The PDK used here is IHP SG13G2 with a modified .lib file: the timing, capacitance and power values were changed, while the .lef, .gds and wire RC files are unchanged. All results below are for the modified .lib, and differ from what the original PDK gives.

--- src/rtl/regfile_pkg.sv ---
// Shared register-file constants and the write-request record used by the
// write-back arbiter and its consumers.
package regfile_pkg;

  localparam int REG_ADDR_W = 5;
  localparam int REG_DATA_W = 32;
  localparam int NUM_REGS   = 32;

  localparam logic [REG_ADDR_W-1:0] ZERO_REG = 5'd0;

  typedef struct packed {
    logic [REG_ADDR_W-1:0] addr;
    logic [REG_DATA_W-1:0] data;
  } wr_req_t;

endpackage

--- src/rtl/regfile_wb_arbiter_rr_arb2.sv ---
// Two-requester round-robin arbiter: a lone requester always wins, a tie goes
// to the port that was not granted most recently.
module rr_arb2 (
  input  logic       clk,
  input  logic       rst,
  input  logic [1:0] req,
  input  logic       advance,
  output logic [1:0] gnt
);

  logic last;

  // Grants are suppressed during reset so no producer sees an acknowledge.
  always_comb begin
    gnt = 2'b00;
    if (!rst) begin
      case (req)
        2'b01:   gnt = 2'b01;
        2'b10:   gnt = 2'b10;
        2'b11:   gnt = last ? 2'b01 : 2'b10;
        default: gnt = 2'b00;
      endcase
    end
  end

  always_ff @(posedge clk) begin
    if (rst) begin
      last <= 1'b1;
    end else if (advance) begin
      last <= gnt[1];
    end
  end

endmodule

--- src/rtl/regfile_wb_arbiter.sv ---
// Shares the register file write port between the ALU and load/multicycle
// write-back paths and tracks pending destinations for decode stalls.
module regfile_wb_arbiter
  import regfile_pkg::*;
#(
  parameter int DATA_W = 32,
  parameter int ADDR_W = 5
) (
  input  logic              clk,
  input  logic              rst,
  input  logic              req0_valid,
  input  logic [ADDR_W-1:0] req0_addr,
  input  logic [DATA_W-1:0] req0_data,
  output logic              req0_ready,
  input  logic              req1_valid,
  input  logic [ADDR_W-1:0] req1_addr,
  input  logic [DATA_W-1:0] req1_data,
  output logic              req1_ready,
  input  logic              claim_valid,
  input  logic [ADDR_W-1:0] claim_addr,
  input  logic [ADDR_W-1:0] rs,
  input  logic [ADDR_W-1:0] rt,
  output logic              rs_busy,
  output logic              rt_busy,
  output logic              wr,
  output logic [ADDR_W-1:0] wr_addr,
  output logic [DATA_W-1:0] wr_data,
  output logic [31:0]       busy_vec
);

  logic [1:0]          req_p0;
  logic [1:0]          gnt_p0;
  logic                any_gnt_p0;
  wr_req_t             sel_p0;

  logic                wr_p1;
  logic [ADDR_W-1:0]   wr_addr_p1;
  logic [DATA_W-1:0]   wr_data_p1;
  logic [NUM_REGS-1:0] busy_p1;
  logic [NUM_REGS-1:0] busy_nxt;

  // Stage p0: arbitration and selection of the winning request
  assign req_p0     = {req1_valid, req0_valid};
  assign any_gnt_p0 = |gnt_p0;

  rr_arb2 u_arb (
    .clk     (clk),
    .rst     (rst),
    .req     (req_p0),
    .advance (any_gnt_p0),
    .gnt     (gnt_p0)
  );

  assign req0_ready = gnt_p0[0];
  assign req1_ready = gnt_p0[1];

  always_comb begin
    if (gnt_p0[1]) begin
      sel_p0.addr = req1_addr;
      sel_p0.data = req1_data;
    end else begin
      sel_p0.addr = req0_addr;
      sel_p0.data = req0_data;
    end
  end

  // Stage p1: registered write strobe to the register file
  always_ff @(posedge clk) begin
    if (rst) begin
      wr_p1      <= 1'b0;
      wr_addr_p1 <= '0;
      wr_data_p1 <= '0;
    end else begin
      wr_p1 <= any_gnt_p0 && (sel_p0.addr != ZERO_REG);
      if (any_gnt_p0) begin
        wr_addr_p1 <= sel_p0.addr;
        wr_data_p1 <= sel_p0.data;
      end
    end
  end

  // A claim landing on the same edge as the clear wins: a newer producer is outstanding.
  always_comb begin
    busy_nxt = busy_p1;
    if (wr_p1) begin
      busy_nxt[wr_addr_p1] = 1'b0;
    end
    if (claim_valid && (claim_addr != ZERO_REG)) begin
      busy_nxt[claim_addr] = 1'b1;
    end
    busy_nxt[0] = 1'b0;
  end

  always_ff @(posedge clk) begin
    if (rst) begin
      busy_p1 <= '0;
    end else begin
      busy_p1 <= busy_nxt;
    end
  end

  assign wr       = wr_p1;
  assign wr_addr  = wr_addr_p1;
  assign wr_data  = wr_data_p1;
  assign busy_vec = busy_p1;
  assign rs_busy  = busy_p1[rs];
  assign rt_busy  = busy_p1[rt];

endmodule

--- config.mk ---
export PLATFORM = ihp-sg13g2
export DESIGN_NAME = regfile_wb_arbiter
export DESIGN_NICKNAME = d
export VERILOG_FILES = /design/src/rtl/regfile_pkg.sv /design/src/rtl/regfile_wb_arbiter_rr_arb2.sv /design/src/rtl/regfile_wb_arbiter.sv
export SDC_FILE = /design/constraint.sdc
export NUM_CORES = 1
export LEC_CHECK = 0
export BUFFER_PORTS_ARGS = -buffer_cell sg13g2_buf_2
export CAP_MARGIN = 20
export CORE_MARGIN = 18
export CORE_UTILIZATION = 52
export CTS_CLUSTER_DIAMETER = 60
export DETAILED_ROUTE_END_ITERATION = 6
export LIB_FILES = /design/modified/sg13g2_stdcell_typ_1p20V_25C.lib
export PLACE_DENSITY = 0.84
export SLEW_MARGIN = 20
export SYNTH_ARGS = -nofsm -noshare
export SYNTH_HDL_FRONTEND = slang
export SYNTH_SLANG_ARGS = --single-unit
--- constraint.sdc ---
create_clock -name clk -period 2 [get_ports clk]
set_input_delay 0.4 -clock clk [delete_from_list [all_inputs] [get_ports clk]]
set_output_delay 0.4 -clock clk [all_outputs]
set_load 0.05 [all_outputs]
--- ihp-sg13g2_excerpts/config.mk ---
# Some lines of ihp-sg13g2/config.mk
# A value set with ?= is a default, which the design's own settings replace.
export DONT_USE_CELLS += \
sg13g2_lgcp_1 \
sg13g2_sighold \
sg13g2_slgcp_1 \
sg13g2_dfrbp_2
export IO_PLACER_V ?= Metal2
export IO_PLACER_H ?= Metal3
export CORE_MARGIN ?= 17.5
export PLACE_DENSITY ?= 0.65
export MIN_ROUTING_LAYER    ?= Metal2
export MAX_ROUTING_LAYER    ?= Metal5
--- ihp-sg13g2_excerpts/tech.lef ---
# Some lines of ihp-sg13g2/lef/sg13g2_tech.lef
LAYER Metal2
  TYPE ROUTING ;
  DIRECTION VERTICAL ;
  PITCH 0.48 ;
  WIDTH 0.20 ;
END Metal2
LAYER Metal3
  TYPE ROUTING ;
  DIRECTION HORIZONTAL ;
  PITCH 0.42 ;
  WIDTH 0.20 ;
END Metal3
LAYER Metal4
  TYPE ROUTING ;
  DIRECTION VERTICAL ;
  PITCH 0.48 ;
  WIDTH 0.20 ;
END Metal4
LAYER Metal5
  TYPE ROUTING ;
  DIRECTION HORIZONTAL ;
  PITCH 0.42 ;
  WIDTH 0.20 ;
END Metal5
# Some lines of ihp-sg13g2/lef/sg13g2_stdcell.lef
SITE CoreSite
  CLASS CORE ;
  SIZE 0.48 BY 3.78 ;
END CoreSite
--- ihp-sg13g2_excerpts/setRC.tcl ---
# Some lines of ihp-sg13g2/setRC.tcl
# Resistance in kohm and capacitance in pF, per um of wire. Final timing uses extracted values instead.
set_layer_rc -layer Metal2 -resistance 2.53519E-03 -capacitance 1.69121E-04
set_layer_rc -layer Metal3 -resistance 1.54329E-03 -capacitance 1.82832E-04
set_layer_rc -layer Metal4 -resistance 6.31424E-04 -capacitance 1.66454E-04
set_layer_rc -layer Metal5 -resistance 6.84051E-04 -capacitance 8.57431E-05
set_wire_rc -signal -resistance 2.07259E-03 -capacitance 1.73072E-04
set_wire_rc -clock -resistance 2.48603E-03 -capacitance 1.44812E-04
--- ihp-sg13g2_excerpts/modified/cells.lib ---
/* modified .lib (not the original values) */
/* Excerpt of the modified library that the flow read. Cells: for some kinds of gate, the type with
   the most instances after synthesis of run 1. Some cells of the worst setup path after layout of
   run 1 are included. Delay tables are given for some arcs of that path, cut to the rows and
   columns near its slews and loads. Of an arc's conditions, only those that set its delay on the
   path are kept. Further tables are examples, with their first few index points only. Other cells,
   attributes and tables are omitted. */
/* /design/modified/sg13g2_stdcell_typ_1p20V_25C.lib (modified) */
library (sg13g2_stdcell_typ_1p20V_25C) {
  delay_model : table_lookup;
  capacitive_load_unit (1,pf);
  leakage_power_unit : "1pW";
  time_unit : "1ns";
  voltage_unit : "1V";
  input_threshold_pct_fall : 50;
  input_threshold_pct_rise : 50;
  nom_voltage : 1.2;
  output_threshold_pct_fall : 50;
  output_threshold_pct_rise : 50;
  slew_lower_threshold_pct_fall : 20;
  slew_lower_threshold_pct_rise : 20;
  slew_upper_threshold_pct_fall : 80;
  slew_upper_threshold_pct_rise : 80;
  power_lut_template (POWER_7x7ds1) {
    variable_1 : input_transition_time;
    variable_2 : total_output_net_capacitance;
  }
  lu_table_template (TIMING_DELAY_7x7ds1) {
    variable_1 : input_net_transition;
    variable_2 : total_output_net_capacitance;
  }
  power_lut_template (passive_POWER_7x1ds1) {
    variable_1 : input_transition_time;
  }
  cell (sg13g2_a21o_1) {
    area : 12.7008;
    pin (X) {
      direction : "output";
      function : "((A1*A2)+B1)";
      timing () {
        related_pin : "A1";
        timing_sense : positive_unate;
        timing_type : combinational;
        when : "!B1";
        cell_rise (TIMING_DELAY_7x7ds1) {
          index_1 ("0.0186, 0.0966, 0.174");
          index_2 ("0.001, 0.0234");
          values ( \
            "0.106615, 0.199927", \
            "0.153969, 0.247446", \
            "0.187528, 0.282488" \
          );
        }
      }
    }
    pin (A1) {
      direction : "input";
      capacitance : 0.00288063;
      rise_capacitance : 0.00287258;
      fall_capacitance : 0.0028887;
    }
    pin (A2) {
      direction : "input";
      capacitance : 0.00297578;
      rise_capacitance : 0.00302247;
      fall_capacitance : 0.00292908;
    }
    pin (B1) {
      direction : "input";
      capacitance : 0.00278953;
      rise_capacitance : 0.00285772;
      fall_capacitance : 0.00272135;
    }
  }
  cell (sg13g2_a21oi_1) {
    area : 9.072;
    cell_leakage_power : 77.8444;
    pin (Y) {
      direction : "output";
      function : "!((A1*A2)+B1)";
      internal_power () {
        related_pin : "B1";
        rise_power (POWER_7x7ds1) {
          index_1 ("0.0186, 0.0966");
          index_2 ("0.001, 0.0234");
          values ( \
            "0.00246935, 0.00296204", \
            "0.0024039, 0.00268801" \
          );
        }
      }
    }
    pin (A1) {
      direction : "input";
      capacitance : 0.00319476;
      rise_capacitance : 0.00316508;
      fall_capacitance : 0.00322444;
    }
    pin (A2) {
      direction : "input";
      capacitance : 0.00323246;
      rise_capacitance : 0.00328157;
      fall_capacitance : 0.00318335;
    }
    pin (B1) {
      direction : "input";
      capacitance : 0.00305099;
      rise_capacitance : 0.00312573;
      fall_capacitance : 0.00297626;
    }
  }
  cell (sg13g2_a22oi_1) {
    area : 10.8486;
    pin (Y) {
      direction : "output";
      function : "!((A1*A2)+(B1*B2))";
      timing () {
        related_pin : "A1";
        timing_sense : negative_unate;
        timing_type : combinational;
        when : "(A2 * B1)";
        cell_rise (TIMING_DELAY_7x7ds1) {
          index_1 ("0.0186, 0.0966, 0.174");
          index_2 ("0.001, 0.0234");
          values ( \
            "0.0713794, 0.244926", \
            "0.108277, 0.28889", \
            "0.130219, 0.325484" \
          );
        }
      }
    }
    pin (A1) {
      direction : "input";
      capacitance : 0.00328983;
      rise_capacitance : 0.0032654;
      fall_capacitance : 0.00331425;
    }
    pin (A2) {
      direction : "input";
      capacitance : 0.00328143;
      rise_capacitance : 0.00333588;
      fall_capacitance : 0.00322699;
    }
    pin (B1) {
      direction : "input";
      capacitance : 0.00322014;
      rise_capacitance : 0.00336555;
      fall_capacitance : 0.00307474;
    }
    pin (B2) {
      direction : "input";
      capacitance : 0.00319631;
      rise_capacitance : 0.00326352;
      fall_capacitance : 0.00312912;
    }
  }
  cell (sg13g2_and2_1) {
    area : 9.072;
    cell_leakage_power : 74.3094;
    pin (X) {
      direction : "output";
      function : "(A*B)";
      timing () {
        related_pin : "A";
        timing_sense : positive_unate;
        timing_type : combinational;
        cell_rise (TIMING_DELAY_7x7ds1) {
          index_1 ("0.0186, 0.0966, 0.174");
          index_2 ("0.001, 0.0234");
          values ( \
            "0.110054, 0.224236", \
            "0.163489, 0.279287", \
            "0.198554, 0.315724" \
          );
        }
      }
    }
    pin (A) {
      direction : "input";
      capacitance : 0.00241543;
      rise_capacitance : 0.00241715;
      fall_capacitance : 0.0024137;
    }
    pin (B) {
      direction : "input";
      capacitance : 0.00240931;
      rise_capacitance : 0.00246002;
      fall_capacitance : 0.0023586;
    }
  }
  cell (sg13g2_buf_1) {
    area : 7.2576;
    cell_leakage_power : 58.468;
    pin (X) {
      direction : "output";
      function : "A";
    }
    pin (A) {
      direction : "input";
      capacitance : 0.00248973;
      rise_capacitance : 0.002522;
      fall_capacitance : 0.00245746;
    }
  }
  cell (sg13g2_buf_4) {
    area : 14.5152;
    pin (X) {
      direction : "output";
      function : "A";
      timing () {
        related_pin : "A";
        timing_sense : positive_unate;
        timing_type : combinational;
        cell_fall (TIMING_DELAY_7x7ds1) {
          index_1 ("0.0186, 0.0966");
          index_2 ("0.001, 0.0936");
          values ( \
            "0.0886713, 0.179837", \
            "0.14178, 0.234378" \
          );
        }
      }
    }
    pin (A) {
      direction : "input";
      capacitance : 0.00407237;
      rise_capacitance : 0.00424512;
      fall_capacitance : 0.00389962;
    }
  }
  cell (sg13g2_dfrbpq_1) {
    area : 48.9888;
    cell_leakage_power : 209.312;
    pin (Q) {
      direction : "output";
      function : "IQ";
      timing () {
        related_pin : "CLK";
        timing_sense : non_unate;
        timing_type : rising_edge;
        cell_fall (TIMING_DELAY_7x7ds1) {
          index_1 ("0.0186, 0.0966");
          index_2 ("0.001, 0.0234, 0.039");
          values ( \
            "0.160456, 0.217483, 0.25348", \
            "0.19957, 0.256727, 0.292867" \
          );
        }
      }
    }
    pin (CLK) {
      direction : "input";
      capacitance : 0.00276968;
      rise_capacitance : 0.00296935;
      fall_capacitance : 0.00253673;
      internal_power () {
        rise_power (passive_POWER_7x1ds1) {
          index_1 ("0.0186, 0.0966, 0.174");
          values ( \
            "0.00773276, 0.00746235, 0.00748083" \
          );
        }
      }
    }
    pin (D) {
      direction : "input";
      capacitance : 0.00141962;
      rise_capacitance : 0.00140953;
      fall_capacitance : 0.00142972;
    }
    pin (RESET_B) {
      direction : "input";
      capacitance : 0.00508666;
      rise_capacitance : 0.00509659;
      fall_capacitance : 0.00507838;
    }
    ff (IQ,IQN) {
      clear : "RESET_B'";
      clocked_on : "CLK";
      next_state : "D";
    }
  }
  cell (sg13g2_inv_1) {
    area : 5.4432;
    cell_leakage_power : 36.5419;
    pin (Y) {
      direction : "output";
      function : "!(A)";
      timing () {
        related_pin : "A";
        timing_sense : negative_unate;
        timing_type : combinational;
        cell_rise (TIMING_DELAY_7x7ds1) {
          index_1 ("0.0186, 0.0966");
          index_2 ("0.001, 0.0234");
          values ( \
            "0.0215929, 0.0891417", \
            "0.0418251, 0.133748" \
          );
        }
      }
    }
    pin (A) {
      direction : "input";
      capacitance : 0.00332624;
      rise_capacitance : 0.00338627;
      fall_capacitance : 0.00326622;
    }
  }
  cell (sg13g2_mux4_1) {
    area : 38.1024;
    cell_leakage_power : 199.939;
    pin (X) {
      direction : "output";
      function : "(A0*(!S0*!S1))+(A1*(S0*!S1))+(A2*(!S0*S1))+(A3*(S0*S1))";
      timing () {
        related_pin : "A1";
        timing_sense : positive_unate;
        timing_type : combinational;
        cell_fall (TIMING_DELAY_7x7ds1) {
          index_1 ("0.0186, 0.0966, 0.174");
          index_2 ("0.001, 0.0234, 0.039");
          values ( \
            "0.221644, 0.330611, 0.384284", \
            "0.2635, 0.372559, 0.426814", \
            "0.296868, 0.406728, 0.460823" \
          );
        }
      }
      internal_power () {
        related_pin : "S1";
        rise_power (POWER_7x7ds1) {
          index_1 ("0.0186, 0.0966, 0.174");
          index_2 ("0.001, 0.0234");
          values ( \
            "0.00446188, 0.0046414", \
            "0.00463792, 0.00485536", \
            "0.00480109, 0.00496555" \
          );
        }
      }
    }
    pin (A0) {
      direction : "input";
      capacitance : 0.00272675;
      rise_capacitance : 0.00276936;
      fall_capacitance : 0.00268414;
    }
    pin (A1) {
      direction : "input";
      capacitance : 0.00270455;
      rise_capacitance : 0.00274454;
      fall_capacitance : 0.00266456;
    }
    pin (A2) {
      direction : "input";
      capacitance : 0.00272543;
      rise_capacitance : 0.00276634;
      fall_capacitance : 0.00268451;
    }
    pin (A3) {
      direction : "input";
      capacitance : 0.00278595;
      rise_capacitance : 0.00282572;
      fall_capacitance : 0.00274618;
    }
    pin (S0) {
      direction : "input";
      capacitance : 0.0080838;
      rise_capacitance : 0.00963405;
      fall_capacitance : 0.00653356;
    }
    pin (S1) {
      direction : "input";
      capacitance : 0.00491769;
      rise_capacitance : 0.00497183;
      fall_capacitance : 0.00486354;
    }
  }
  cell (sg13g2_nand2_1) {
    area : 7.2576;
    cell_leakage_power : 61.7467;
    pin (Y) {
      direction : "output";
      function : "!(A*B)";
    }
    pin (A) {
      direction : "input";
      capacitance : 0.00253962;
      rise_capacitance : 0.00257632;
      fall_capacitance : 0.00250291;
    }
    pin (B) {
      direction : "input";
      capacitance : 0.00262075;
      rise_capacitance : 0.00272451;
      fall_capacitance : 0.00251698;
    }
  }
  cell (sg13g2_nand3_1) {
    area : 9.072;
    pin (Y) {
      direction : "output";
      function : "!(A*B*C)";
      timing () {
        related_pin : "A";
        timing_sense : negative_unate;
        timing_type : combinational;
        cell_fall (TIMING_DELAY_7x7ds1) {
          index_1 ("0.0186, 0.0966");
          index_2 ("0.001, 0.0234, 0.039");
          values ( \
            "0.0509583, 0.209082, 0.317035", \
            "0.0805279, 0.251814, 0.360382" \
          );
        }
      }
    }
    pin (A) {
      direction : "input";
      capacitance : 0.0025342;
      rise_capacitance : 0.00256585;
      fall_capacitance : 0.00250254;
    }
    pin (B) {
      direction : "input";
      capacitance : 0.00264835;
      rise_capacitance : 0.00274112;
      fall_capacitance : 0.00255558;
    }
    pin (C) {
      direction : "input";
      capacitance : 0.00262167;
      rise_capacitance : 0.00272822;
      fall_capacitance : 0.00251512;
    }
  }
  cell (sg13g2_nor2_1) {
    area : 7.2576;
    cell_leakage_power : 33.9986;
    pin (Y) {
      direction : "output";
      function : "!(A+B)";
      timing () {
        related_pin : "A";
        timing_sense : negative_unate;
        timing_type : combinational;
        cell_rise (TIMING_DELAY_7x7ds1) {
          index_1 ("0.0186, 0.0966, 0.174");
          index_2 ("0.001, 0.0234");
          values ( \
            "0.0683751, 0.281855", \
            "0.106945, 0.332585", \
            "0.127903, 0.376849" \
          );
        }
      }
    }
    pin (A) {
      direction : "input";
      capacitance : 0.00252376;
      rise_capacitance : 0.00250011;
      fall_capacitance : 0.00254742;
    }
    pin (B) {
      direction : "input";
      capacitance : 0.00242282;
      rise_capacitance : 0.002484;
      fall_capacitance : 0.00236163;
    }
  }
  cell (sg13g2_o21ai_1) {
    area : 9.072;
    cell_leakage_power : 100.046;
    pin (Y) {
      direction : "output";
      function : "!((A1+A2)*B1)";
      timing () {
        related_pin : "A1";
        timing_sense : negative_unate;
        timing_type : combinational;
        cell_rise (TIMING_DELAY_7x7ds1) {
          index_1 ("0.0186, 0.0966");
          index_2 ("0.001, 0.0234, 0.039");
          values ( \
            "0.128336, 0.429364, 0.635489", \
            "0.183069, 0.491581, 0.69825" \
          );
        }
      }
    }
    pin (A1) {
      direction : "input";
      capacitance : 0.00320297;
      rise_capacitance : 0.00329097;
      fall_capacitance : 0.00311497;
    }
    pin (A2) {
      direction : "input";
      capacitance : 0.00317357;
      rise_capacitance : 0.00335116;
      fall_capacitance : 0.00299598;
    }
    pin (B1) {
      direction : "input";
      capacitance : 0.00304915;
      rise_capacitance : 0.00313464;
      fall_capacitance : 0.00296366;
    }
  }
  cell (sg13g2_or4_1) {
    area : 14.5152;
    cell_leakage_power : 47.1614;
    pin (X) {
      direction : "output";
      function : "(A+B+C+D)";
      timing () {
        related_pin : "A";
        timing_sense : positive_unate;
        timing_type : combinational;
        cell_rise (TIMING_DELAY_7x7ds1) {
          index_1 ("0.0186, 0.0966");
          index_2 ("0.001, 0.0234");
          values ( \
            "0.098623, 0.200299", \
            "0.16152, 0.262972" \
          );
        }
      }
    }
    pin (A) {
      direction : "input";
      capacitance : 0.00269136;
      rise_capacitance : 0.00270506;
      fall_capacitance : 0.00267767;
    }
    pin (B) {
      direction : "input";
      capacitance : 0.00259704;
      rise_capacitance : 0.00263354;
      fall_capacitance : 0.00256054;
    }
    pin (C) {
      direction : "input";
      capacitance : 0.00256297;
      rise_capacitance : 0.00261598;
      fall_capacitance : 0.00250996;
    }
    pin (D) {
      direction : "input";
      capacitance : 0.00247758;
      rise_capacitance : 0.00258603;
      fall_capacitance : 0.00236913;
    }
  }
  cell (sg13g2_tiehi) {
    area : 7.2576;
    cell_leakage_power : 21.4845;
    pin (L_HI) {
      direction : "output";
      function : "1";
    }
  }
}
Results with the modified .lib:
The excerpt's cells in the synthesized netlist of run 1
{"cell": "dfrbpq_1", "count": 70, "area_um2": 3429.2}
{"cell": "a21oi_1", "count": 68, "area_um2": 616.9}
{"cell": "nor2_1", "count": 42, "area_um2": 304.8}
{"cell": "inv_1", "count": 41, "area_um2": 223.2}
{"cell": "nand2_1", "count": 37, "area_um2": 268.5}
{"cell": "o21ai_1", "count": 34, "area_um2": 308.4}
{"cell": "buf_1", "count": 20, "area_um2": 145.2}
{"cell": "mux4_1", "count": 13, "area_um2": 495.3}
{"cell": "nand3_1", "count": 13, "area_um2": 117.9}
{"cell": "buf_4", "count": 6, "area_um2": 87.1}
{"cell": "or4_1", "count": 3, "area_um2": 43.5}
{"cell": "and2_1", "count": 3, "area_um2": 27.2}
{"cell": "a22oi_1", "count": 2, "area_um2": 21.7}
{"cell": "a21o_1", "count": 1, "area_um2": 12.7}
{"cell": "tiehi", "count": 1, "area_um2": 7.3}
{"cell": "types not in the excerpt (13)", "count": 131, "area_um2": 1658.4}
{"cell": "total", "count": 485, "area_um2": 7767.4}

Cell delays on the worst setup path of the routed design of run 1
With extracted wires. A load is pins plus wire; the timer also models wire resistance, so a delay can differ from the table's value at that load.
{"block": "layout_path_start", "kind": "register to output", "launch_clock_arrival_ns": 0.5113}
{"cell": "dfrbpq_1", "arc": "CLK -> Q", "edge_in_out": "rise -> fall", "input_wire_delay_ns": 0.0000, "input_transition_ns": 0.0540, "fanout": 4, "output_load_pF": 0.0335, "cell_delay_ns": 0.2582}
{"cell": "mux4_1", "arc": "A1 -> X", "edge_in_out": "fall -> fall", "input_wire_delay_ns": 0.0008, "input_transition_ns": 0.1125, "fanout": 1, "output_load_pF": 0.0077, "cell_delay_ns": 0.3029}
{"cell": "a22oi_1", "arc": "A1 -> Y", "edge_in_out": "fall -> rise", "input_wire_delay_ns": 0.0001, "input_transition_ns": 0.0722, "fanout": 1, "output_load_pF": 0.0062, "cell_delay_ns": 0.1382}
{"cell": "a21o_1", "arc": "A1 -> X", "edge_in_out": "rise -> rise", "input_wire_delay_ns": 0.0001, "input_transition_ns": 0.1227, "fanout": 1, "output_load_pF": 0.0042, "cell_delay_ns": 0.1787}
{"cell": "nand3_1", "arc": "A -> Y", "edge_in_out": "rise -> fall", "input_wire_delay_ns": 0.0000, "input_transition_ns": 0.0455, "fanout": 1, "output_load_pF": 0.0051, "cell_delay_ns": 0.0910}
{"cell": "buf_4", "arc": "A -> X", "edge_in_out": "fall -> fall", "input_wire_delay_ns": 0.0000, "input_transition_ns": 0.0793, "fanout": 1, "output_load_pF": 0.0526, "cell_delay_ns": 0.1809}
{"block": "layout_capture", "t_arrival_ns": 1.6630, "t_required_ns": 1.6000, "path_slack_ns": -0.0630}

Results with the modified .lib:
==> results.md, run 1 <==
- Port bufs: roughly 170
- Clk pwr share: a little under two fifths
- Commonest non-fill, non-tap cell in the layout: buf_2
- Area growth syn-to-layout: 31.4%
- 1st-iter DRT viols: 333
- Share of layout cells above drive strength 1: about 29%
- Hold wc startpoint: req1_data[19]
- Vias in the first global route: 4684
- Yosys cell types: 28
- Final hold slack: 177 ps
- Final WL: about 21000 um
- Initial DRT Pass Iterations: 5
- Post-DP HPWL: between 15000 and 20000 um
- Fin cells: 754
- Worst-path clk slew: 60 ps
- YS warnings: 1
- Leak: 146 nW
- Clk buf depth: 2
- Share of power burned in registers: 44.7%
- Finished Core Util: 69.2%
- Critical Path Sink Type: output port
- Vias: 4649
- Num ports: 168
- TNS Setup: -122 ps
- Placement Rows: 32
- R2R depth: 6
- Slew at the pin closest to its max-slew limit: between 600 and 700 ps
- Setup ws final: -63.0 ps
- Antenna fix cells: 0
- Commonest non-fill, non-tap cells in the layout: buf_2, tiehi, a21oi_1, dfrbpq_1, buf_1
- First-pass GRT wire length: 31800 um
- Placed inst area: 9670 um2
- CP Max Fanout: 4
- Die ar.: 25000 um2
- GRT Total Usage: around 11%
- Final Skew: between 5 and 6 ps
- Worst-Skew Late Latency: ~500 ps
- CTS tree: done
- Max H-tree Level: 4
- Worst r2r src: u_arb.last$_SDFFE_PP1P_
- Period Utilization, post-route: 103%
- Post-Syn Area per Cell: 16.0 um2
- Hold Path Sink: wr_data[19]$_SDFFE_PP0P_
- RSZ-0062 raised after global routing: true
- Switching Share: between 20% and 30%
- Pins Over Slew Limit: 0
- Post-synthesis cell count: just under 500
- Post-Syn Area: about 7800 um2
- CP required: 1600 ps
- Root buffer cell: buf_4
- Setup violations, final: 2
- Sequential share of the synthesized area: 44.1%
- Max frequency: 0.485 GHz
- Worst EP arrival: about 1700 ps
- # Taps: 0
- Hold Crit Class: in -> reg
- CTS sink count: 70
- Antenna Violating Nets Remaining: 0
- Max-fanout violation count: 1
- CORE AREA: 14700 um2
- Total gr overflow: 0
- Max_cap viols: 0
- Max transition margin: 75.8%
- P_int: 2.37 mW
- Startpoint types: flop
- Routability cong.: 0.598
- Maximum VDD drop: 5410 uV
- Clock period minus worst slack: 2060 ps
- Die width: 158 um
- Largest net degree at the start of global routing: 17
- Kind of critical path: reg -> out
- Die height: 158 um
- DR DRC count: 0
- RR Endpoint: wr_data[27]$_SDFFE_PP0P_
- Failing checks: max-fanout violations, negative setup slack
- Setup slack, reg-to-reg: approximately 450 ps
- Status: finished with violations
- Final Instance Area: 10200 um2
- # nets final: 840
- Hold Path Stages: 3
- Comb power frac: 16.9%
- Cts hold-fix bufs: 0
- P_sw: roughly 0.79 mW
- Final Hold Viols: 0
- Yosys reg bits: 70
- Placed insts: 725
- Cts bufs inserted: 17
- Post-DR wirelength/cell: 28.0 um
- Fillers: around 740
- Avg Vias per Cell: 6.17
- Initial Util: 52.7%
- PwrDens: around 310 nW/um2
- Initial antenna violation count: 0
## sequential cells by signal, summed over array words and instances (netlist names)
register    count
wr_data        32
busy_vec       31
u_arb.last      1
wr_addr         5
wr              1
## metal layers
metal	wire length, um	track usage, %	up-vias
Metal4	1250	0.588	0
Metal5	0	0	-
Metal1	-	-	2261
Metal3	9510	17.6	224
Metal2	10300	28.3	2164
## critical path, stage by stage, from the launching register on
cell      delay [ps]
dfrbpq_1         260
mux4_1           300
a22oi_1          140
a21o_1           180
nand3_1           90
buf_4            180
## timing repair
item / CTS / global route
gates resized for setup: 7 / 4
endpoints found under the setup margin: 3 / 4
pin swaps: 3 / 1
setup buffers: 2 / 0
## layout make-up
| type | instances | area (um2) | share of cell area (%) |
|---|---|---|---|
| timing repair buffer | 220 | 1950 | 19.1 |
| clock buffer | 27 | 483 | 4.73 |
| inverter | 41 | 223 | 2.19 |
| tie | 71 | 515 | 5.05 |
| multi-input combinational | 325 | 3600 | 35.2 |
| sequential | 70 | 3440 | 33.7 |
## worst max-delay path by stage
| stage | start | end | slack [ps] | depth (start not counted) |
|---|---|---|---|---|
| final | busy_vec[19]$_SDFF_PP0_ | rt_busy | -60 | 5 |
| after global routing | busy_vec[6]$_SDFF_PP0_ | rs_busy | -170 | 5 |
| after CTS | busy_vec[6]$_SDFF_PP0_ | rs_busy | -130 | 5 |
| after detailed placement | rs[2] | rs_busy | -90 | 6 |
| after global placement | rt[1] | rt_busy | 30 | 7 |
| after floorplan | rs[1] | rs_busy | -30 | 5 |
## synthesized netlist by cell type (all sizes together)
master | number | area, um2
a21oi | 68 | 617
nand3b | 2 | 25.4
nor3 | 43 | 463
nand4 | 1 | 10.9
tielo | 1 | 7.26
mux2 | 9 | 163
nand2b | 3 | 27.2
a221oi | 39 | 566
nor2b | 11 | 107
nor4 | 1 | 10.9
tiehi | 1 | 7.26
nand3 | 13 | 118
and2 | 3 | 27.2
o21ai | 34 | 308
dfrbpq | 70 | 3430
inv | 41 | 223
mux4 | 13 | 495
or4 | 3 | 43.5
nand2 | 37 | 269
nor2 | 42 | 305
a21o | 1 | 12.7
buf | 47 | 510
a22oi | 2 | 21.7
## power by group through the flow
| stage | logic, mW | registers, mW | clock network [mW] |
|---|---|---|---|
| CTS | 0.524 | 1.41 | 1.23 |
| detailed placement | 0.519 | 1.43 | 0 |
| finish | 0.532 | 1.41 | 1.21 |
| global placement | 0.504 | 1.43 | 0 |
| floorplan | 0.236 | 1.53 | 0 |
| global route | 0.570 | 1.41 | 1.30 |
## kinds of logic after synthesis
family                 share of synthesized area [%]
AND/OR/NAND/NOR                                 18.1
AO/OA/AOI/OAI                                   19.6
buffers and inverters                           9.44
flip-flops                                      44.1
multiplexers                                    8.48
other                                          0.187
## through the flow
step           setup slack (ps)  power (mW)
2_1_floorplan             -34.2        1.76
5_1_grt                    -169        3.28
3_5_place_dp              -93.0        1.95
3_3_place_gp               28.6        1.93
4_1_cts                    -130        3.16
6_report                  -63.0        3.15
(Power assumes the default switching activity.)
==> run 2: changes to the inputs <==
--- a/config.mk
+++ b/config.mk
@@ -8,11 +8,11 @@
 export BUFFER_PORTS_ARGS = -buffer_cell sg13g2_buf_2
 export CAP_MARGIN = 20
 export CORE_MARGIN = 18
-export CORE_UTILIZATION = 52
+export CORE_UTILIZATION = 40
 export CTS_CLUSTER_DIAMETER = 60
 export DETAILED_ROUTE_END_ITERATION = 6
 export LIB_FILES = /design/modified/sg13g2_stdcell_typ_1p20V_25C.lib
-export PLACE_DENSITY = 0.84
+export PLACE_DENSITY = 0.67
 export SLEW_MARGIN = 20
 export SYNTH_ARGS = -nofsm -noshare
 export SYNTH_HDL_FRONTEND = slang
Results with the modified .lib:
==> results.md, run 2 (same netlist as run 1, synthesis figures left out) <==
- Status: finished with violations
- Failing checks: max-fanout violations
- DR DRC count: 0 (unchanged)
- Num ports: 168 (unchanged)
- First-pass GRT wire length: 32900 um (+3.5%)
- # Taps: 0 (unchanged)
- Finished Core Util: 56.9% (-12 points)
- Routability cong.: 0.589 (-1.5%)
- Die height: 175 um (+11%)
- Clock period minus worst slack: 1990 ps (-74.1 ps)
- Hold Crit Class: in -> reg
- Antenna Violating Nets Remaining: 0 (unchanged)
- CP required: 1600 ps (about the same)
- CP Cell Sequence: mux4_1 -> a22oi_1 -> a21o_1 -> nand3_1 -> buf_8
- P_int: 3.05 mW (+29%)
- Vias: 4473 (-3.8%)
- Commonest non-fill, non-tap cell in the layout: buf_2
- Place WS: -37.5 ps (+55.5 ps)
- Cts bufs inserted: 17 (unchanged)
- Worst-path clk slew: 50 ps (about the same)
- Buffers and inverters on the worst path: 1 (unchanged)
- Final WL: 21800 um (+3.3%)
- Hold wc startpoint: req1_data[5]
- Worst EP arrival: 1590 ps (-70 ps)
- Max_cap viols: 0 (unchanged)
- Pins Over Slew Limit: 0 (unchanged)
- Total gr overflow: 0 (unchanged)
- Port bufs: 166 (unchanged)
- Slew at the pin closest to its max-slew limit: 648 ps (+41.9 ps)
- CORE AREA: 18900 um2 (+28%)
- Post-DR wirelength/cell: 28.2 um (+0.75%)
- CTS tree: done
- PwrDens: 368 nW/um2 (+19%)
- Max-fanout violation count: 1 (unchanged)
- Slowest stage delay, CP: 290 ps (about the same)
- Critical Path Source: busy_vec[22]$_SDFF_PP0_
- CP delay by family, top: compound AO/OA/AOI/OAI gates
- Crit-path slowest cell: mux4_1
- Final Hold Viols: 0 (unchanged)
- Vias in the first global route: 4737 (+1.1%)
- P_sw: 0.894 mW (+14%)
- Initial Util: 41.1% (-12 points)
- Max reg flops: 32 (unchanged)
- Cts hold-fix bufs: 0 (unchanged)
- Setup ws final: 11.1 ps (+74.1 ps)
- Placement Rows: 36 (+13%)
- Avg Vias per Cell: 5.79 (-6.2%)
- CTS sink count: 70 (unchanged)
- Critical Path Sink Type: output port
- Clk pwr share: 50.7% (+12 points)
- CP Max Fanout: 4 (unchanged)
- Worst-Skew Late Latency: 470 ps (-40 ps)
- Leak: 234 nW (+61%)
- GRT Total Usage: 9.57% (-1.7 points)
- Antenna fix cells: 0 (unchanged)
- Worst r2r src: u_arb.last$_SDFFE_PP1P_
- Setup violations, final: 0 (-2)
- Kind of critical path: reg -> out
- Comb power frac: 13.5% (-3.4 points)
- RSZ-0062 raised after global routing: true
- Post-DP HPWL: 17700 um (+2.9%)
- Period Utilization, post-route: 99.4% (-3.7 points)
- Max H-tree Level: 4 (unchanged)
- Share of layout cells above drive strength 1: 30.4% (+1.6 points)
- Root buffer cell: buf_8
- Initial antenna violation count: 0 (unchanged)
- Switching Share: 22.7% (-2.3 points)
- Initial DRT Pass Iterations: 4 (-1)
- 1st-iter DRT viols: 245 (-26%)
- Startpoint types: flop
- Share of power burned in registers: 35.8% (-8.9 points)
- Max transition margin: 74.1% (-1.7 points)
- Die ar.: 30700 um2 (+23%)
- Maximum VDD drop: 31700 uV (+490%)
- Die width: 175 um (+11%)
- Clk buf depth: 2 (unchanged)
- Commonest non-fill, non-tap cells in the layout: buf_2, tiehi, a21oi_1, buf_1, dfrbpq_1
- Final Skew: 16.1 ps (+10.4 ps)
- Max frequency: 0.503 GHz (+3.7%)
- Largest net degree at the start of global routing: 17 (unchanged)
- # nets final: 859 (+2.3%)
- Area growth syn-to-layout: 38.2%
## run 2: changes by cell type in the layout (fill, tap and decap cells not counted), sizes merged
cell and delta:
buf +19
## run 2: power groups by stage
stage	combinational, mW	sequential [mW]	clock [mW]
after floorplan	0.236	1.53	0
after global placement	0.512	1.43	0
after detailed placement	0.523	1.43	0
after CTS	0.529	1.41	2.02
after global routing	0.575	1.42	2.09
final	0.534	1.41	2.00
## run 2: cell type report
cell class | instances | area, um2
Clock buffer | 27 | 840
Fill cell | 1051 | 8140
Inverter | 41 | 223
Multi-Input combinational cell | 325 | 3590
Sequential cell | 70 | 3470
Tie cell | 71 | 515
Timing Repair Buffer | 239 | 2090
## run 2: timing repair
item | CTS | global route
setup buffers | 13 | 0
gates cloned | 0 | 0
gates resized for setup | 22 | 5
pin swaps | 8 | 5
endpoints found under the setup margin | 2 | 2
## run 2: tightest hold or removal path, delay by kind of cell
kind	cells	cell delay, ps
and+or+nand+nor	2	170
buffers and inverters	1	80
## run 2: metal layers
metal	vias to the layer above	wire length [um]	track usage [%]
Metal1	2298	-	-
Metal2	2027	10300	22.2
Metal3	146	10700	16.6
Metal4	2	764	0.103
Metal5	-	17	0
## run 2: final timing paths
check,end,slack (ps),cells past startpoint
worst max register to register,wr_data[20]$_SDFFE_PP0P_,370,7
worst max-delay path,rt_busy,10,5
worst min-delay path,wr_data[5]$_SDFFE_PP0P_,230,3
worst min register to register,busy_vec[30]$_SDFF_PP0_,450,2
## run 2: per-stage QoR
stage	instances	instance area (um2)	TNS [ps]	hold slack (ps)	power, mW
3_5_place_dp	733	9730	-37.5	444	1.95
5_1_grt	773	10700	-168	198	4.09
3_3_place_gp	733	9730	0	434	1.94
4_1_cts	773	10700	-24.4	214	3.97
6_report	773	10700	0	229	3.95
2_1_floorplan	554	8290	-34.2	403	1.76
==> run 3: changes to the inputs <==
--- a/config.mk
+++ b/config.mk
@@ -10,9 +10,11 @@
 export CORE_MARGIN = 18
 export CORE_UTILIZATION = 40
 export CTS_CLUSTER_DIAMETER = 60
+export CTS_CLUSTER_SIZE = 5
 export DETAILED_ROUTE_END_ITERATION = 6
 export LIB_FILES = /design/modified/sg13g2_stdcell_typ_1p20V_25C.lib
 export PLACE_DENSITY = 0.67
+export SETUP_SLACK_MARGIN = 0.1
 export SLEW_MARGIN = 20
 export SYNTH_ARGS = -nofsm -noshare
 export SYNTH_HDL_FRONTEND = slang
Results with the modified .lib:
==> results.md, run 3 (same netlist as run 1, synthesis figures left out) <==
- Hold Path Stages: 3 (unchanged)
- Slowest stage delay, CP: 210 ps (-80 ps)
- Worst-Skew Late Latency: 460 ps (about the same)
- Status: finished with violations
- Max transition margin: 77.1% (+3.0 points)
- Switching Share: 22.5% (-0.20 points)
- Post-DP HPWL: 17700 um (about the same)
- Area of the multi-input gates: 3590 um2 (unchanged)
- Startpoint types: input port
- # nets final: 853 (-0.70%)
- Share of layout cells above drive strength 1: 30.2% (-0.15 points)
- Crit path depth: 7 (+2)
- P_sw: 0.884 mW (-1.2%)
- Top cell by count, worst path: buf_2
- Final Instance Area: 10700 um2 (-0.46%)
- CTS tree: done
- Die width: 175 um (unchanged)
- Failing checks: max-fanout violations, negative setup slack
- Max frequency: 0.495 GHz (-1.5%)
- Placement Rows: 36 (unchanged)
- Placed inst area: 9700 um2 (-0.30%)
- Hold Crit Class: in -> reg
- First-pass GRT wire length: 32800 um (-0.33%)
- CP required: 1600 ps (about the same)
- Total gr overflow: 0 (unchanged)
- Final hold slack: 236 ps (+6.22 ps)
- CP Cell Sequence: buf_2 -> buf_2 -> mux4_1 -> nor2b_1 -> or4_1 -> nand4_1 -> buf_4
- Routability cong.: 0.600 (+1.9%)
- Largest net degree at the start of global routing: 17 (unchanged)
- Final Hold Viols: 0 (unchanged)
- Leak: 232 nW (-0.68%)
- Slew at the pin closest to its max-slew limit: 573 ps (-75.2 ps)
- 1st-iter DRT viols: 236 (-3.7%)
- Share of power burned in registers: 35.9% (about the same)
- Initial antenna violation count: 0 (unchanged)
- Maximum VDD drop: 4320 uV (-86%)
- Clk buf depth: 2 (unchanged)
- PwrDens: 368 nW/um2 (+0.14%)
- Max reg flops: 32 (unchanged)
- Vias: 4452 (-0.47%)
- Post-DR wirelength/cell: 28.3 um (+0.61%)
- Critical Path Sink Type: output port
- Clock period minus worst slack: 2020 ps (+30.0 ps)
- Comb power frac: 13.5% (about the same)
- Crit-path slowest cell: buf_2
- Setup violations, final: 2 (+2)
- Die height: 175 um (unchanged)
- CP delay by family, top: buffers and inverters
- Period Utilization, post-route: 101% (+1.5 points)
- Die ar.: 30700 um2 (unchanged)
- Max H-tree Level: 4 (unchanged)
- GRT Total Usage: 9.52% (-0.048 points)
- Final Skew: 7.00 ps (-9.06 ps)
- Final WL: 21700 um (-0.17%)
- TNS Setup: -29.6 ps (-29.6 ps)
- Cts hold-fix bufs: 0 (unchanged)
- Antenna Violating Nets Remaining: 0 (unchanged)
- Initial DRT Pass Iterations: 4 (unchanged)
- Num ports: 168 (unchanged)
- RSZ-0062 raised after global routing: true
- Max_cap viols: 0 (unchanged)
- CTS sink count: 70 (unchanged)
- Fillers: 1096 (+4.3%)
- Max-fanout violation count: 1 (unchanged)
- Worst EP arrival: 1620 ps (+30 ps)
- Vias in the first global route: 4609 (-2.7%)
- CORE AREA: 18900 um2 (unchanged)
- CP Max Fanout: 8 (+4)
- Cts bufs inserted: 17 (unchanged)
- FF+latch area: 3460 um2 (-0.21%)
- Port bufs: 166 (unchanged)
- Commonest non-fill, non-tap cell in the layout: buf_2
- DR DRC count: 0 (unchanged)
- Antenna fix cells: 0 (unchanged)
- Initial Util: 41.1% (unchanged)
- Area growth syn-to-layout: 37.6%
- # Taps: 0 (unchanged)
- Kind of critical path: in -> out
- R2R depth: 6 (-1)
- P_int: 3.05 mW (about the same)
- Avg Vias per Cell: 5.80 (+0.31%)
- Commonest non-fill, non-tap cells in the layout: buf_2, tiehi, a21oi_1, buf_1, dfrbpq_1
- Setup ws final: -18.9 ps (-30.0 ps)
- Pins Over Slew Limit: 0 (unchanged)
- Buffers and inverters on the worst path: 3 (+2)
- Worst-path clk slew: 50 ps (about the same)
- Place WS: -61.3 ps (-23.8 ps)
- Clk pwr share: 50.6% (about the same)
- Root buffer cell: buf_8
-- run 3: cell count changes in the layout (fill, tap and decap cells not counted) --
cell and change:
buf_1 -7, buf_2 +1, dfrbpq_1 +4, dfrbpq_2 -4
-- run 3: tightest hold or removal path, stage by stage --
cell,delay [ps]
buf_2,80
nor2_1,90
nor3_1,80
-- run 3: power groups by stage --
stage	Sequential (mW)	Clock, mW	Combinational [mW]
4_1_cts	1.41	2.02	0.524
6_report	1.41	1.99	0.530
3_3_place_gp	1.43	0	0.512
2_1_floorplan	1.53	0	0.250
5_1_grt	1.42	2.09	0.571
3_5_place_dp	1.43	0	0.519
-- run 3: per-layer routing --
layer   global-route usage [%]  wire length (um)  up-vias
Metal2                    23.7             11000     2030
Metal4                   0.398               884        0
Metal5                       0                 0        -
Metal1                       -                 -     2293
Metal3                    15.0              9840      129
-- run 3: final timing paths --
path,from,end,slack (ps)
worst max-delay path,rs[2],rs_busy,-20
worst min-delay path,req1_data[3],wr_data[3]$_SDFFE_PP0P_,240
worst max register to register,u_arb.last$_SDFFE_PP1P_,wr_data[22]$_SDFFE_PP0P_,470
worst min register to register,busy_vec[21]$_SDFF_PP0_,busy_vec[21]$_SDFF_PP0_,450
-- run 3: area by class of cell --
type / count / share of cell area, %
multi-input combinational: 325 / 33.6
sequential: 70 / 32.4
inverter: 41 / 2.09
timing repair buffer: 233 / 19.2
tie: 71 / 4.82
clock buffer: 27 / 7.86
-- run 3: through the flow --
| step | std cells | utilization (%) | total power, mW |
|---|---|---|---|
| floorplan | 554 | - | 1.78 |
| global placement | 729 | 51.4 | 1.94 |
| detailed placement | 729 | 51.4 | 1.95 |
| CTS | 766 | 56.5 | 3.96 |
| global route | 767 | 56.6 | 4.08 |
| finish | 767 | 56.6 | 3.93 |
-- run 3: what timing repair did --
item,CTS,global route
pin swaps,5,2
setup buffers,10,1
setup endpoints to repair,2,3
resized for setup,23,1
